<file path="src/rtl/la_serializer.sv">
// rtl/la_serializer.sv - LSB-first parallel-to-serial transmitter with out_first/out_last framing
// Optional even-parity beat after the MSB is enabled by defining LA_SERIALIZER_PARITY_EN.
module la_serializer #(
    parameter int WIDTH = 8,
    parameter     PROP  = "DEFAULT"
) (
    input  logic             clk,
    input  logic             nreset,
    input  logic             in_valid,
    output logic             in_ready,
    input  logic [WIDTH-1:0] in_data,
    output logic             out_valid,
    input  logic             out_ready,
    output logic             out_data,
    output logic             out_first,
    output logic             out_last
);

`ifdef LA_SERIALIZER_PARITY_EN
    localparam int FRAME = WIDTH + 1;
`else
    localparam int FRAME = WIDTH;
`endif
    localparam int            CW       = $clog2(WIDTH + 2);
    localparam logic [CW-1:0] LAST_CNT = CW'(FRAME - 1);

    typedef enum logic {IDLE, SHIFT} state_t;

    state_t           state;
    state_t           state_next;
    logic [WIDTH-1:0] shreg;
    logic [CW-1:0]    cnt;
    logic             beat;
    logic             load;
`ifdef LA_SERIALIZER_PARITY_EN
    logic             par_q;
`endif

    // PROP selects implementation variants elsewhere; the behavioural model ignores it.
    logic unused_prop;
    assign unused_prop = |PROP;

    always_comb begin
        state_next = state;
        in_ready   = 1'b0;
        out_valid  = 1'b0;
        out_data   = 1'b0;
        out_first  = 1'b0;
        out_last   = 1'b0;
        if (state == SHIFT) begin
            out_valid = 1'b1;
            out_data  = shreg[0];
`ifdef LA_SERIALIZER_PARITY_EN
            if (cnt == CW'(WIDTH)) begin
                out_data = par_q;
            end
`endif
            out_first = (cnt == '0);
            out_last  = (cnt == LAST_CNT);
            // Accepting the last bit frees the slot, so a waiting word loads with no bubble.
            in_ready  = out_ready & out_last;
            if (out_ready && out_last && !in_valid) begin
                state_next = IDLE;
            end
        end else begin
            in_ready = 1'b1;
            if (in_valid) begin
                state_next = SHIFT;
            end
        end
        if (!nreset) begin
            in_ready  = 1'b0;
            out_valid = 1'b0;
            out_data  = 1'b0;
            out_first = 1'b0;
            out_last  = 1'b0;
        end
    end

    assign beat = out_valid & out_ready;
    assign load = in_valid & in_ready;

    always_ff @(posedge clk) begin
        if (!nreset) begin
            state <= IDLE;
            shreg <= '0;
            cnt   <= '0;
`ifdef LA_SERIALIZER_PARITY_EN
            par_q <= 1'b0;
`endif
        end else begin
            state <= state_next;
            if (load) begin
                shreg <= in_data;
                cnt   <= '0;
`ifdef LA_SERIALIZER_PARITY_EN
                par_q <= ^in_data;
`endif
            end else if (beat) begin
                shreg <= {1'b0, shreg[WIDTH-1:1]};
                cnt   <= out_last ? '0 : cnt + 1'b1;
            end
        end
    end

endmodule
</file>
<file path="config.mk">
export PLATFORM = asap7
export DESIGN_NAME = la_serializer
export DESIGN_NICKNAME = d
export VERILOG_FILES = /design/src/rtl/la_serializer.sv
export SDC_FILE = /design/constraint.sdc
export NUM_CORES = 1
export LEC_CHECK = 0
export BUFFER_PORTS_ARGS = -buffer_cell BUFx4_ASAP7_75t_R
export CORE_MARGIN = 1.2
export CORE_UTILIZATION = 45
export CORNER = BC
export CTS_CLUSTER_DIAMETER = 40
export DETAILED_ROUTE_END_ITERATION = 12
export MAX_ROUTING_LAYER = M5
export PLACE_DENSITY = 0.69
export SLEW_MARGIN = 40
export SYNTH_ARGS = -nofsm -noshare
export SYNTH_HDL_FRONTEND = slang
export SYNTH_SLANG_ARGS = --single-unit
</file>
<file path="constraint.sdc">
# times in ps, capacitances in fF
create_clock -name clk -period 328 [get_ports clk]
set_input_delay 16.4 -clock clk [delete_from_list [all_inputs] [get_ports clk]]
set_output_delay 16.4 -clock clk [all_outputs]
set_load 1 [all_outputs]
</file>
; After elaboration in Yosys (flattened, before gate mapping)
; Cells that the tools add are included.
[totals]
register_bits = 13
in_bits = 12
output_inout_bits = 5
elab_cells = 31
[op_classes]
addsub = 1
eq_ne = 1
n_mux = 16
bitwise_logic = 4
n_reduce_logical = 6
[ops]
columns = cell, n
row1 = $mux W8, 2
row2 = $mux W1, 13
row3 = $add A4 B1 Y4 const B, 1
row4 = $eq A4 B3 Y1 const B, 1
row5 = $logic_not A4 Y1, 1
row6 = $mux W4, 1
row7 = $and A1 B1 Y1, 3
row8 = $logic_and A1 B1 Y1, 2
row9 = $reduce_bool A2 Y1, 1
row10 = $reduce_or A2 Y1, 1
row11 = $logic_not A1 Y1, 1
row12 = $not A1 Y1, 1

; Depth between registers and ports, before layout
; Gate-level depths: netlist of run 1.
[depth]
ltp_word = 6
ltp_mapped = 5
ltp_nobuf = 4

; Worst setup path after synthesis of run 1
; No wires, ideal clock.
[synth_timing]
kind = reg2reg
startpoint = register state
endpoint = register cnt[0]
setup_ps = 15.3
arrival_ps = 129.6
t_required_ps = 312.7
setup_slack_ps = 183.1
path_stages_with_launch = 5
n_path_buf = 1
period_less_slack_ps = 144.9
path_cell_list = DFFHQNx1 -> BUFx6f -> OR3x2 -> XOR2x2 -> AND3x1
[synth_between]
elab_chain_len = 4
[synth_lines]
columns = item, line
row1 = from (decl), 29  ; state_t state;
row2 = from (signal assigned), 92  ; state <= state_next;
row3 = $mux W1, 50  ; if (state == SHIFT) begin
row4 = $mux W1, 71  ; if (!nreset) begin
row5 = $and A1 B1 Y1, 81  ; assign load = in_valid & in_ready;
row6 = $reduce_or A2 Y1 (no line), -
row7 = to (signal assigned), 101  ; cnt <= out_last ? '0 : cnt + 1'b1;
row8 = to (decl), 32  ; logic [CW-1:0] cnt;
; Parallel ways exist; a longest one is shown, timed or not.
; A chain may end at the register's enable or synchronous reset.

; Worst setup path after layout of run 1
[layout_timing]
startpoint = register cnt[0]
endpoint = output in_ready
[layout_between]
elab_chain_len = 4
[layout_lines]
columns = item, line
row1 = $eq A4 B3 Y1, 59  ; out_last = (cnt == LAST_CNT);
row2 = $and A1 B1 Y1, 61  ; in_ready = out_ready & out_last;
row3 = $mux W1, 50
row4 = $mux W1, 71
row5 = to (decl), 10  ; output logic in_ready,
; Every way passes these cells.

==> impl_metrics.py, run 1 <==
metrics = {
    "worst_setup_path": {
        "cp.required_ps": 312,
        "cp.arrival_ps": 167,
        "r2r_cells": 3,
        "rr_endpoint": "cnt[2]",
        "endpoint_kind": "output pin",
        "critPathKind": "flip-flop to output pin",
        "r2r_slack_ps": 170,
        "path_max_fanout": 5,
        "crit_path_start_kind": "flip-flop",
        "reg2reg_from": "state",
    },
    "placement": {
        "dp_hpwl_um": 125.9,
        "place_congestion": 0.4772,
        "io_buffers": 16,
        "place_area_sq_um": 12.64,
    },
    "floorplan": {
        "dieArea_sq_um": 51.93,
        "core_sq_um": 21.81,
        "start_util_pct": 47.66,
        "die_w_um": 7.206,
        "placementRows": 17,
        "ioPinCount": 17,
        "die_h_um": 7.206,
    },
    "power_and_ir_drop": {
        "power_density_mw_per_mm2": 9930,
        "p_int_uw": 95.76,
        "p_seq_share_pct": 51.8,
        "comb_power_share_pct": 20.4,
        "power_frac_clock_pct": 27.8,
        "peakVddDrop_mv": 3.187,
        "p_switching_uw": 32.66,
        "leakage_uw": 0.008202,
        "netSwitchingFraction_pct": 25.43,
    },
    "logic_synthesis": {
        "synth_top_area_share_pct": 36.47,
        "async_flop_share_pct": 0,
        "syn_inst": 86,
        "yosysWarnings": 1,
        "synth.area.top_cells": "DFFHQNx1, AND3x1, AO21x2, OA211x2, OR3x1",
        "synth_common_cells": "AND3x1, DFFHQNx1, INVx1",
        "yosys.cell_count.top_type": "AND3x1",
        "synth_cell_types": 21,
        "syn-cell-area_sq_um": 10.40,
        "ys_ff_latch": 13,
        "synth-seq-area-share_pct": 36.47,
        "yosys.area.top_type": "DFFHQNx1",
        "synth_ff_type": "DFFHQNx1",
        "syn-num-nets": 98,
        "avgSynthCellArea_sq_um": 0.1209,
    },
    "sta": {
        "period_needed_ps": 183.2,
        "rsz0062_at_grt": "no",
        "finalMaxSlewViolations": 0,
        "skew_ps": 1.067,
        "setup_viol": 0,
        "fmax_ghz": 5.459,
        "max_slew_margin_pct": 79.90,
        "hold_viol": 0,
        "tns_ps": 0,
        "fin_crit_sh_pct": 55.85,
        "worstMarginPinSlew_ps": 64.32,
    },
    "min_path": {
        "min_from": "in_valid",
        "min_path_type": "input pin to flip-flop",
        "hold_end": "state",
        "hold_depth": 2,
    },
    "job": {
        "cap_violations": 0,
    },
    "clock_network": {
        "clockBufferDepth": 2,
        "cts_resized": 0,
        "insertion_delay_ps": 30,
        "cts_setup_buffers": 0,
        "cts_root_buf": "BUFx2",
        "htreeDepth": 1,
        "clock_sinks": 13,
        "cts_tree": "done",
        "cts_buffers": 3,
        "cts-hold-fix-buffers": 0,
        "clkTransAtPathRegs_ps": 17,
    },
    "finish": {
        "antenna_cells": 0,
        "drive_gt1_share_pct": 46.08,
        "layout.area.seq_sq_um": 3.791,
        "multiInputGateArea_sq_um": 5.672,
        "final_nets": 115,
        "stdcell_area_sq_um": 12.93,
        "n_fill_cell": 133,
        "area_delta_synth_final_pct": 24.40,
    },
    "route": {
        "drt-pass1-iter-count": 2,
        "wl_um": 176,
        "drt-initial-drc-count": 39,
        "vias": 763,
        "drc_errors": 0,
        "ant_nets": 0,
        "wl_per_cell_um": 1.294,
        "vias_per_cell": 5.610,
    },
    "grt": {
        "grt_pass1_wl_um": 295,
        "first_global_vias": 737,
        "grt_max_degree": 27,
        "grt_use_total_pct": 5.767,
        "overflow": 0,
    },
    "run_status": {
        "status": "finished clean",
    },
}
logic make-up after synthesis:
family | synth area share [%]
DFF | 36.47
xor gates and xnor gates | 1.543
buffers and inverters | 8.976
and+or+nand+nor | 31.98
AOI/OAI and AO/OA | 21.04
per-layer routing:
metal  wire [um]  global-route usage, %
M2            80                  9.950
M3            72                  7.895
M4            12                  1.229
M5            10                  2.691
M6             0                      -
M7             0                      -
worst max-delay path, stage by stage, from the launching register on:
cell,delay (ps)
DFFHQNx1,53
NOR3x1,25
AND3x1,19
NOR2x1,10
NOR2x1,9
BUFx4,19
registers in the layout, summed over array words and instances, names as in the netlist:
name and flops:
cnt 4, state 1, shreg 8
final cells by class:
type / instances / share of cell area (%)
multi-input cells: 57 / 43.86
clock buffers: 4 / 2.255
flip-flops and latches: 13 / 29.31
repair buffers: 16 / 12.63
well taps: 34 / 7.666
inverters: 12 / 4.284
placed cells by master (no fill, tap or decap), types with 4 or more instances in the layout:
master / count
AO21x2: 9
BUFx2: 4
OA211x2: 7
INVx1: 10
OR3x1: 8
AND3x1: 16
DFFHQNx1: 13
BUFx4: 16
worst max-delay path by stage:
stage | start | endpoint | slack [ps] | cells past startpoint
after floorplan | state | cnt[0] | 183 | 4
after global placement | state | cnt[2] | 168 | 3
after detailed placement | state | cnt[2] | 166 | 3
after CTS | cnt[0] | in_ready | 145 | 5
after global routing | cnt[0] | in_ready | 138 | 5
final | cnt[0] | in_ready | 145 | 5
per-stage QoR:
stage | instances | power, uW | util (%) | hold WS (ps) | setup slack [ps]
6_report | 136 | 128.4 | 59.29 | 7.114 | 144.8
5_1_grt | 136 | 131.7 | 59.29 | 5.564 | 137.8
4_1_cts | 136 | 128.8 | 59.29 | 6.343 | 144.9
3_5_place_dp | 132 | 94.71 | 57.95 | 40.43 | 166.3
3_3_place_gp | 132 | 94.79 | 57.95 | 40.84 | 167.9
2_1_floorplan | 86 | 87.86 | - | 21.99 | 183.1
power by group through the flow:
| stage | logic [uW] | registers [uW] | clock network [uW] |
|---|---|---|---|
| after floorplan | 20.2 | 67.6 | 0 |
| after global placement | 26.2 | 68.5 | 0 |
| after detailed placement | 26.1 | 68.6 | 0 |
| after CTS | 26.3 | 66.5 | 36.0 |
| after global routing | 27.5 | 66.6 | 37.6 |
| final | 26.2 | 66.5 | 35.8 |
No activity file was read; power rests on OpenSTA's default activity.
==> run 2, diff against run 1 <==
Clock period 328 ps to 180 ps, I/O delays scaled along.
==> run 2 against run 1 <==
- cell count grew 2.9%
- setup slack lost 140 ps
- power grew 85%
- sequential cell count is the same
- worst hold slack lost 2.3 ps
- critical endpoint unchanged
- first-iteration DRC count shrank 18%
- cell area grew 2.9%
- via count grew 6.7%
- clock skew grew 0.87 ps
- sequential power grew 80%
- clock power grew 86%
==> impl_metrics.py, run 2 (same netlist as run 1, synthesis figures left out) <==
metrics = {
    "worst_setup_path": {
        "cp-endpoint": "in_ready",
        "r2r_slack_ps": 23,
        "path_max_fanout": 5,
        "rr_endpoint": "cnt[2]",
        "r2r_cells": 4,
        "slowest_delay_ps": 52,
        "critPathSlowestCell": "DFFHQNx2",
        "cp.arrival_ps": 162,
        "crit_top_cell": "NOR2x1",
        "worstPathCellList": "NOR3x1 -> AND3x1 -> NOR2x1 -> NOR2x1 -> BUFx4",
        "critPathLaunch": "cnt[0]",
        "cp.required_ps": 171,
        "critPathKind": "flip-flop to output pin",
        "reg2reg_from": "cnt[1]",
        "crit_path_start_kind": "flip-flop",
        "endpoint_kind": "output pin",
    },
    "clock_network": {
        "clockBufferDepth": 2,
        "cts_tree": "done",
        "clkTransAtPathRegs_ps": 18,
        "clock_sinks": 13,
        "cts_buffers": 3,
        "cts_root_buf": "BUFx2",
        "insertion_delay_ps": 31,
        "htreeDepth": 1,
    },
    "sta": {
        "max_slew_margin_pct": 81.51,
        "finalMaxSlewViolations": 0,
        "period_needed_ps": 171.1,
        "setup_viol": 0,
        "holdWs_ps": 4.801,
        "skew_ps": 1.935,
        "fin_crit_sh_pct": 95.03,
        "rsz0062_at_grt": "no",
        "hold_viol": 0,
        "fmax_ghz": 5.846,
        "setup_slack_ps": 8.943,
        "worstMarginPinSlew_ps": 59.16,
        "tns_ps": 0,
    },
    "floorplan": {
        "die_w_um": 7.206,
        "dieArea_sq_um": 51.93,
        "start_util_pct": 47.66,
        "placementRows": 17,
        "die_h_um": 7.206,
        "core_sq_um": 21.81,
        "ioPinCount": 17,
    },
    "route": {
        "wl_um": 191,
        "vias_per_cell": 5.814,
        "drt-m2-wl_um": 76,
        "ant_nets": 0,
        "drt-pass1-iter-count": 3,
        "vias": 814,
        "drc_errors": 0,
        "wl_m4_um": 11,
        "dr_wl_m3_um": 93,
        "wl_per_cell_um": 1.364,
        "drt-initial-drc-count": 32,
    },
    "power_and_ir_drop": {
        "comb_power_share_pct": 21.4,
        "netSwitchingFraction_pct": 25.91,
        "p_int_uw": 176.0,
        "peakVddDrop_mv": 5.169,
        "power_frac_clock_pct": 28.0,
        "p_switching_uw": 61.54,
        "leakage_uw": 0.008707,
        "p_seq_share_pct": 50.6,
        "power_density_mw_per_mm2": 17840,
    },
    "placement": {
        "dp_hpwl_um": 138.6,
        "post-place-ws_ps": 23.67,
        "placed_cells": 133,
        "io_buffers": 16,
        "place_congestion": 0.4382,
    },
    "job": {
        "cap_violations": 0,
    },
    "grt": {
        "grt_use_total_pct": 6.516,
        "overflow": 0,
        "grt_max_degree": 27,
        "grt_pass1_wl_um": 322,
        "first_global_vias": 754,
    },
    "finish": {
        "antenna_cells": 0,
        "drive_gt1_share_pct": 50.94,
        "regMostFlops": "shreg",
        "top_regs": "shreg (8), cnt (4), state (1)",
        "final_nets": 119,
        "fin_util_pct": 61.03,
        "area_delta_synth_final_pct": 28.04,
        "fin_cells": 140,
        "largest_register_ff_count": 8,
        "layout.cells.most_common_list": "AND3x1, BUFx4, INVx1, DFFHQNx1, AO21x2",
    },
    "min_path": {
        "min_path_type": "input pin to flip-flop",
        "hold_depth": 3,
    },
    "run_status": {
        "status": "finished clean",
    },
}
==> run 2: critical path: cells and delay by family, from the launching register on <==
kind / cells / cell delay [ps]
simple gates: 4 / 60
flops: 1 / 52
buf+inv: 1 / 18
==> run 2: cell type report <==
cell class / count / area (sq um)
inverter: 12 / 0.5540
fill: 143 / 8.500
tap: 34 / 0.9914
timing repair buffer: 20 / 1.968
clock buffer: 4 / 0.2916
multi-input combinational: 57 / 5.672
sequential: 13 / 3.835
==> run 2: timing repair <==
| action | 4_1_cts | 5_1_grt |
|---|---|---|
| endpoints found under the setup margin | 0 | 1 |
| hold buffers | 1 | 0 |
| hold endpoints to repair | 1 | 0 |
| setup buffers | 0 | 2 |
| resized for setup | 0 | 3 |
==> run 2: worst min-delay path by stage <==
stage               slack (ps)        from  endpoint
floorplan                   15    in_valid     state
global placement            33    in_valid     state
detailed placement          33    in_valid     state
CTS                          4  in_data[7]  shreg[7]
global route                 4  in_data[6]  shreg[6]
finish                       5  in_data[7]  shreg[7]
==> run 2: per-layer routing <==
| layer | vias up | GRT usage (%) | share of wire, % |
|---|---|---|---|
| M2 | 428 | 10.43 | 40 |
| M1 | 342 | - | - |
| M3 | 33 | 9.649 | 49 |
| M6 | 0 | - | 0 |
| M5 | 0 | 3.364 | 5.2 |
| M7 | - | - | 0 |
| M4 | 11 | 1.065 | 5.8 |
==> run 2: metrics by stage <==
step	total power [uW]	instance area, sq um
2_1_floorplan	160.1	10.40
3_3_place_gp	173.6	12.73
3_5_place_dp	173.9	12.73
4_1_cts	237.9	13.09
5_1_grt	244.6	13.31
6_report	237.5	13.31
==> run 2: power groups by stage <==
stage	clock (uW)	combinational (uW)	sequential (uW)
4_1_cts	67.3	50.5	120
2_1_floorplan	0	36.9	123
6_report	66.5	50.9	120
5_1_grt	70.6	53.6	120
3_5_place_dp	0	49.9	124
3_3_place_gp	0	49.7	124
==> run 3, diff against run 2 <==
Settings changed: CORE_UTILIZATION 45 to 53, PLACE_DENSITY 0.69 to 0.79.
==> run 3 against run 2 <==
- sequential cell count stayed put
- clock skew up 0.33 ps
- utilization is 12 points higher
- global-route usage increased by 0.64 points
- first-iteration DRC count did not move
- non-clock buffer count decreased by 2
- combinational power about the same
- setup slack worse by 2.4 ps
- via count is 0.25% lower
- critical path depth stayed put
- cell count down 4.3%
- critical endpoint unchanged
==> impl_metrics.py, run 3 (same netlist as run 1, synthesis figures left out) <==
metrics = {
    "run_status": {
        "status": "finished clean",
    },
    "worst_setup_path": {
        "cp.required_ps": 171,
        "cp.arrival_ps": 164,
        "rr_endpoint": "cnt[2]",
        "path_max_fanout": 5,
        "endpoint_kind": "output pin",
        "r2r_slack_ps": 31,
        "critPathKind": "flip-flop to output pin",
        "r2r_cells": 3,
        "reg2reg_from": "cnt[1]",
        "crit_path_start_kind": "flip-flop",
    },
    "power_and_ir_drop": {
        "power_density_mw_per_mm2": 18210,
        "peakVddDrop_mv": 5.439,
        "totalPowerFinal_uw": 236.6,
        "leakage_uw": 0.008370,
    },
    "min_path": {
        "hold_end": "shreg[7]",
        "min_from": "in_data[7]",
        "hold_depth": 3,
        "min_path_type": "input pin to flip-flop",
    },
    "placement": {
        "placed_cells": 129,
        "place_congestion": 0.4590,
        "io_buffers": 16,
        "dp_hpwl_um": 140.3,
    },
    "sta": {
        "fin_crit_sh_pct": 96.38,
        "max_slew_margin_pct": 80.46,
        "hold_viol": 0,
        "tns_ps": 0,
        "rsz0062_at_grt": "no",
        "skew_ps": 2.261,
        "finalMaxSlewViolations": 0,
        "fmax_ghz": 5.764,
        "worstMarginPinSlew_ps": 62.53,
        "setup_viol": 0,
        "period_needed_ps": 173.5,
    },
    "clock_network": {
        "clkTransAtPathRegs_ps": 19,
        "insertion_delay_ps": 31,
        "htreeDepth": 1,
        "cts_tree": "done",
        "cts_setup_buffers": 0,
        "cts_root_buf": "BUFx2",
        "clockBufferDepth": 2,
        "clock_sinks": 13,
        "cts_buffers": 3,
    },
    "finish": {
        "top_regs": "shreg (8), cnt (4), state (1)",
        "n_fill_cell": 105,
        "layout.cells.most_common_list": "AND3x1, BUFx4, DFFHQNx1, INVx1, AO21x2",
        "final_nets": 117,
        "fin_cells": 134,
        "largest_register_ff_count": 8,
        "antenna_cells": 0,
        "area_delta_synth_final_pct": 24.96,
        "drive_gt1_share_pct": 48.08,
        "regMostFlops": "shreg",
    },
    "route": {
        "drt-pass1-iter-count": 4,
        "wl_um": 191,
        "vias": 812,
        "drc_errors": 0,
        "ant_nets": 0,
        "vias_per_cell": 6.060,
        "drt-initial-drc-count": 32,
        "wl_per_cell_um": 1.425,
    },
    "floorplan": {
        "start_util_pct": 58.68,
        "dieArea_sq_um": 46.62,
        "die_w_um": 6.828,
        "die_h_um": 6.828,
        "ioPinCount": 17,
        "core_sq_um": 17.71,
        "placementRows": 15,
    },
    "grt": {
        "grt_max_degree": 27,
        "overflow": 0,
        "grt_pass1_wl_um": 317,
        "first_global_vias": 733,
        "grt_use_total_pct": 7.152,
    },
    "job": {
        "cap_violations": 0,
    },
}
==> run 3: cell types whose count changed in the layout (fill, tap and decap cells not counted) <==
cell	before	now
DFFHQNx1	10	12
BUFx3	3	1
DFFHQNx2	3	1
==> run 3: per-layer routing <==
metal | global-route usage [%] | wire length (um)
M2 | 12.13 | 80
M3 | 10.78 | 86
M4 | 2.093 | 17
M5 | 1.663 | 7
M6 | - | 0
M7 | - | 0
==> run 3: worst max path at each step <==
| stage | from | endpoint | slack, ps | cells past startpoint |
|---|---|---|---|---|
| finish | cnt[0] | in_ready | 7 | 5 |
| floorplan | state | cnt[0] | 35 | 4 |
| global placement | cnt[0] | cnt[2] | 28 | 3 |
| global route | cnt[0] | in_ready | 0.8 | 5 |
| CTS | cnt[0] | in_ready | 5 | 5 |
| detailed placement | cnt[0] | cnt[2] | 24 | 3 |
==> run 3: worst max-delay path, stage by stage, from the launching register on <==
cell and delay, ps:
DFFHQNx2 53, NOR3x1 21, AND3x1 22, NOR2x1 11, NOR2x1 9, BUFx4 18
==> run 3: report_power, final <==
| group | total, uW | switching (uW) | internal [uW] |
|---|---|---|---|
| Sequential | 120 | 3.21 | 117 |
| Combinational | 50.8 | 21.8 | 29.0 |
| Clock | 65.7 | 36.1 | 29.6 |
==> run 3: cell type report <==
cell class                      instances  area (sq um)  area share [%]
Tap cell                               30        0.8748           6.734
Multi-Input combinational cell         57         5.672           43.66
Clock buffer                            4        0.2916           2.245
Inverter                               12        0.5540           4.265
Timing Repair Buffer                   18         1.793           13.80
Sequential cell                        13         3.805           29.29
==> run 3: through the flow <==
step | utilization [%] | hold slack, ps | setup slack, ps | instance area [sq um]
2_1_floorplan | - | 14.59 | 35.05 | 10.40
3_3_place_gp | 71.19 | 32.96 | 27.62 | 12.61
3_5_place_dp | 71.19 | 32.96 | 23.81 | 12.61
4_1_cts | 73.25 | 5.185 | 5.079 | 12.98
5_1_grt | 73.33 | 4.548 | 0.8100 | 12.99
6_report | 73.33 | 5.345 | 6.509 | 12.99
==> run 3: what timing repair did <==
action                                 in CTS  in global routing
gates resized for setup                     0                  1
hold buffers                                1                  0
endpoints found under the hold margin       1                  0
setup endpoints to repair                   0                  1
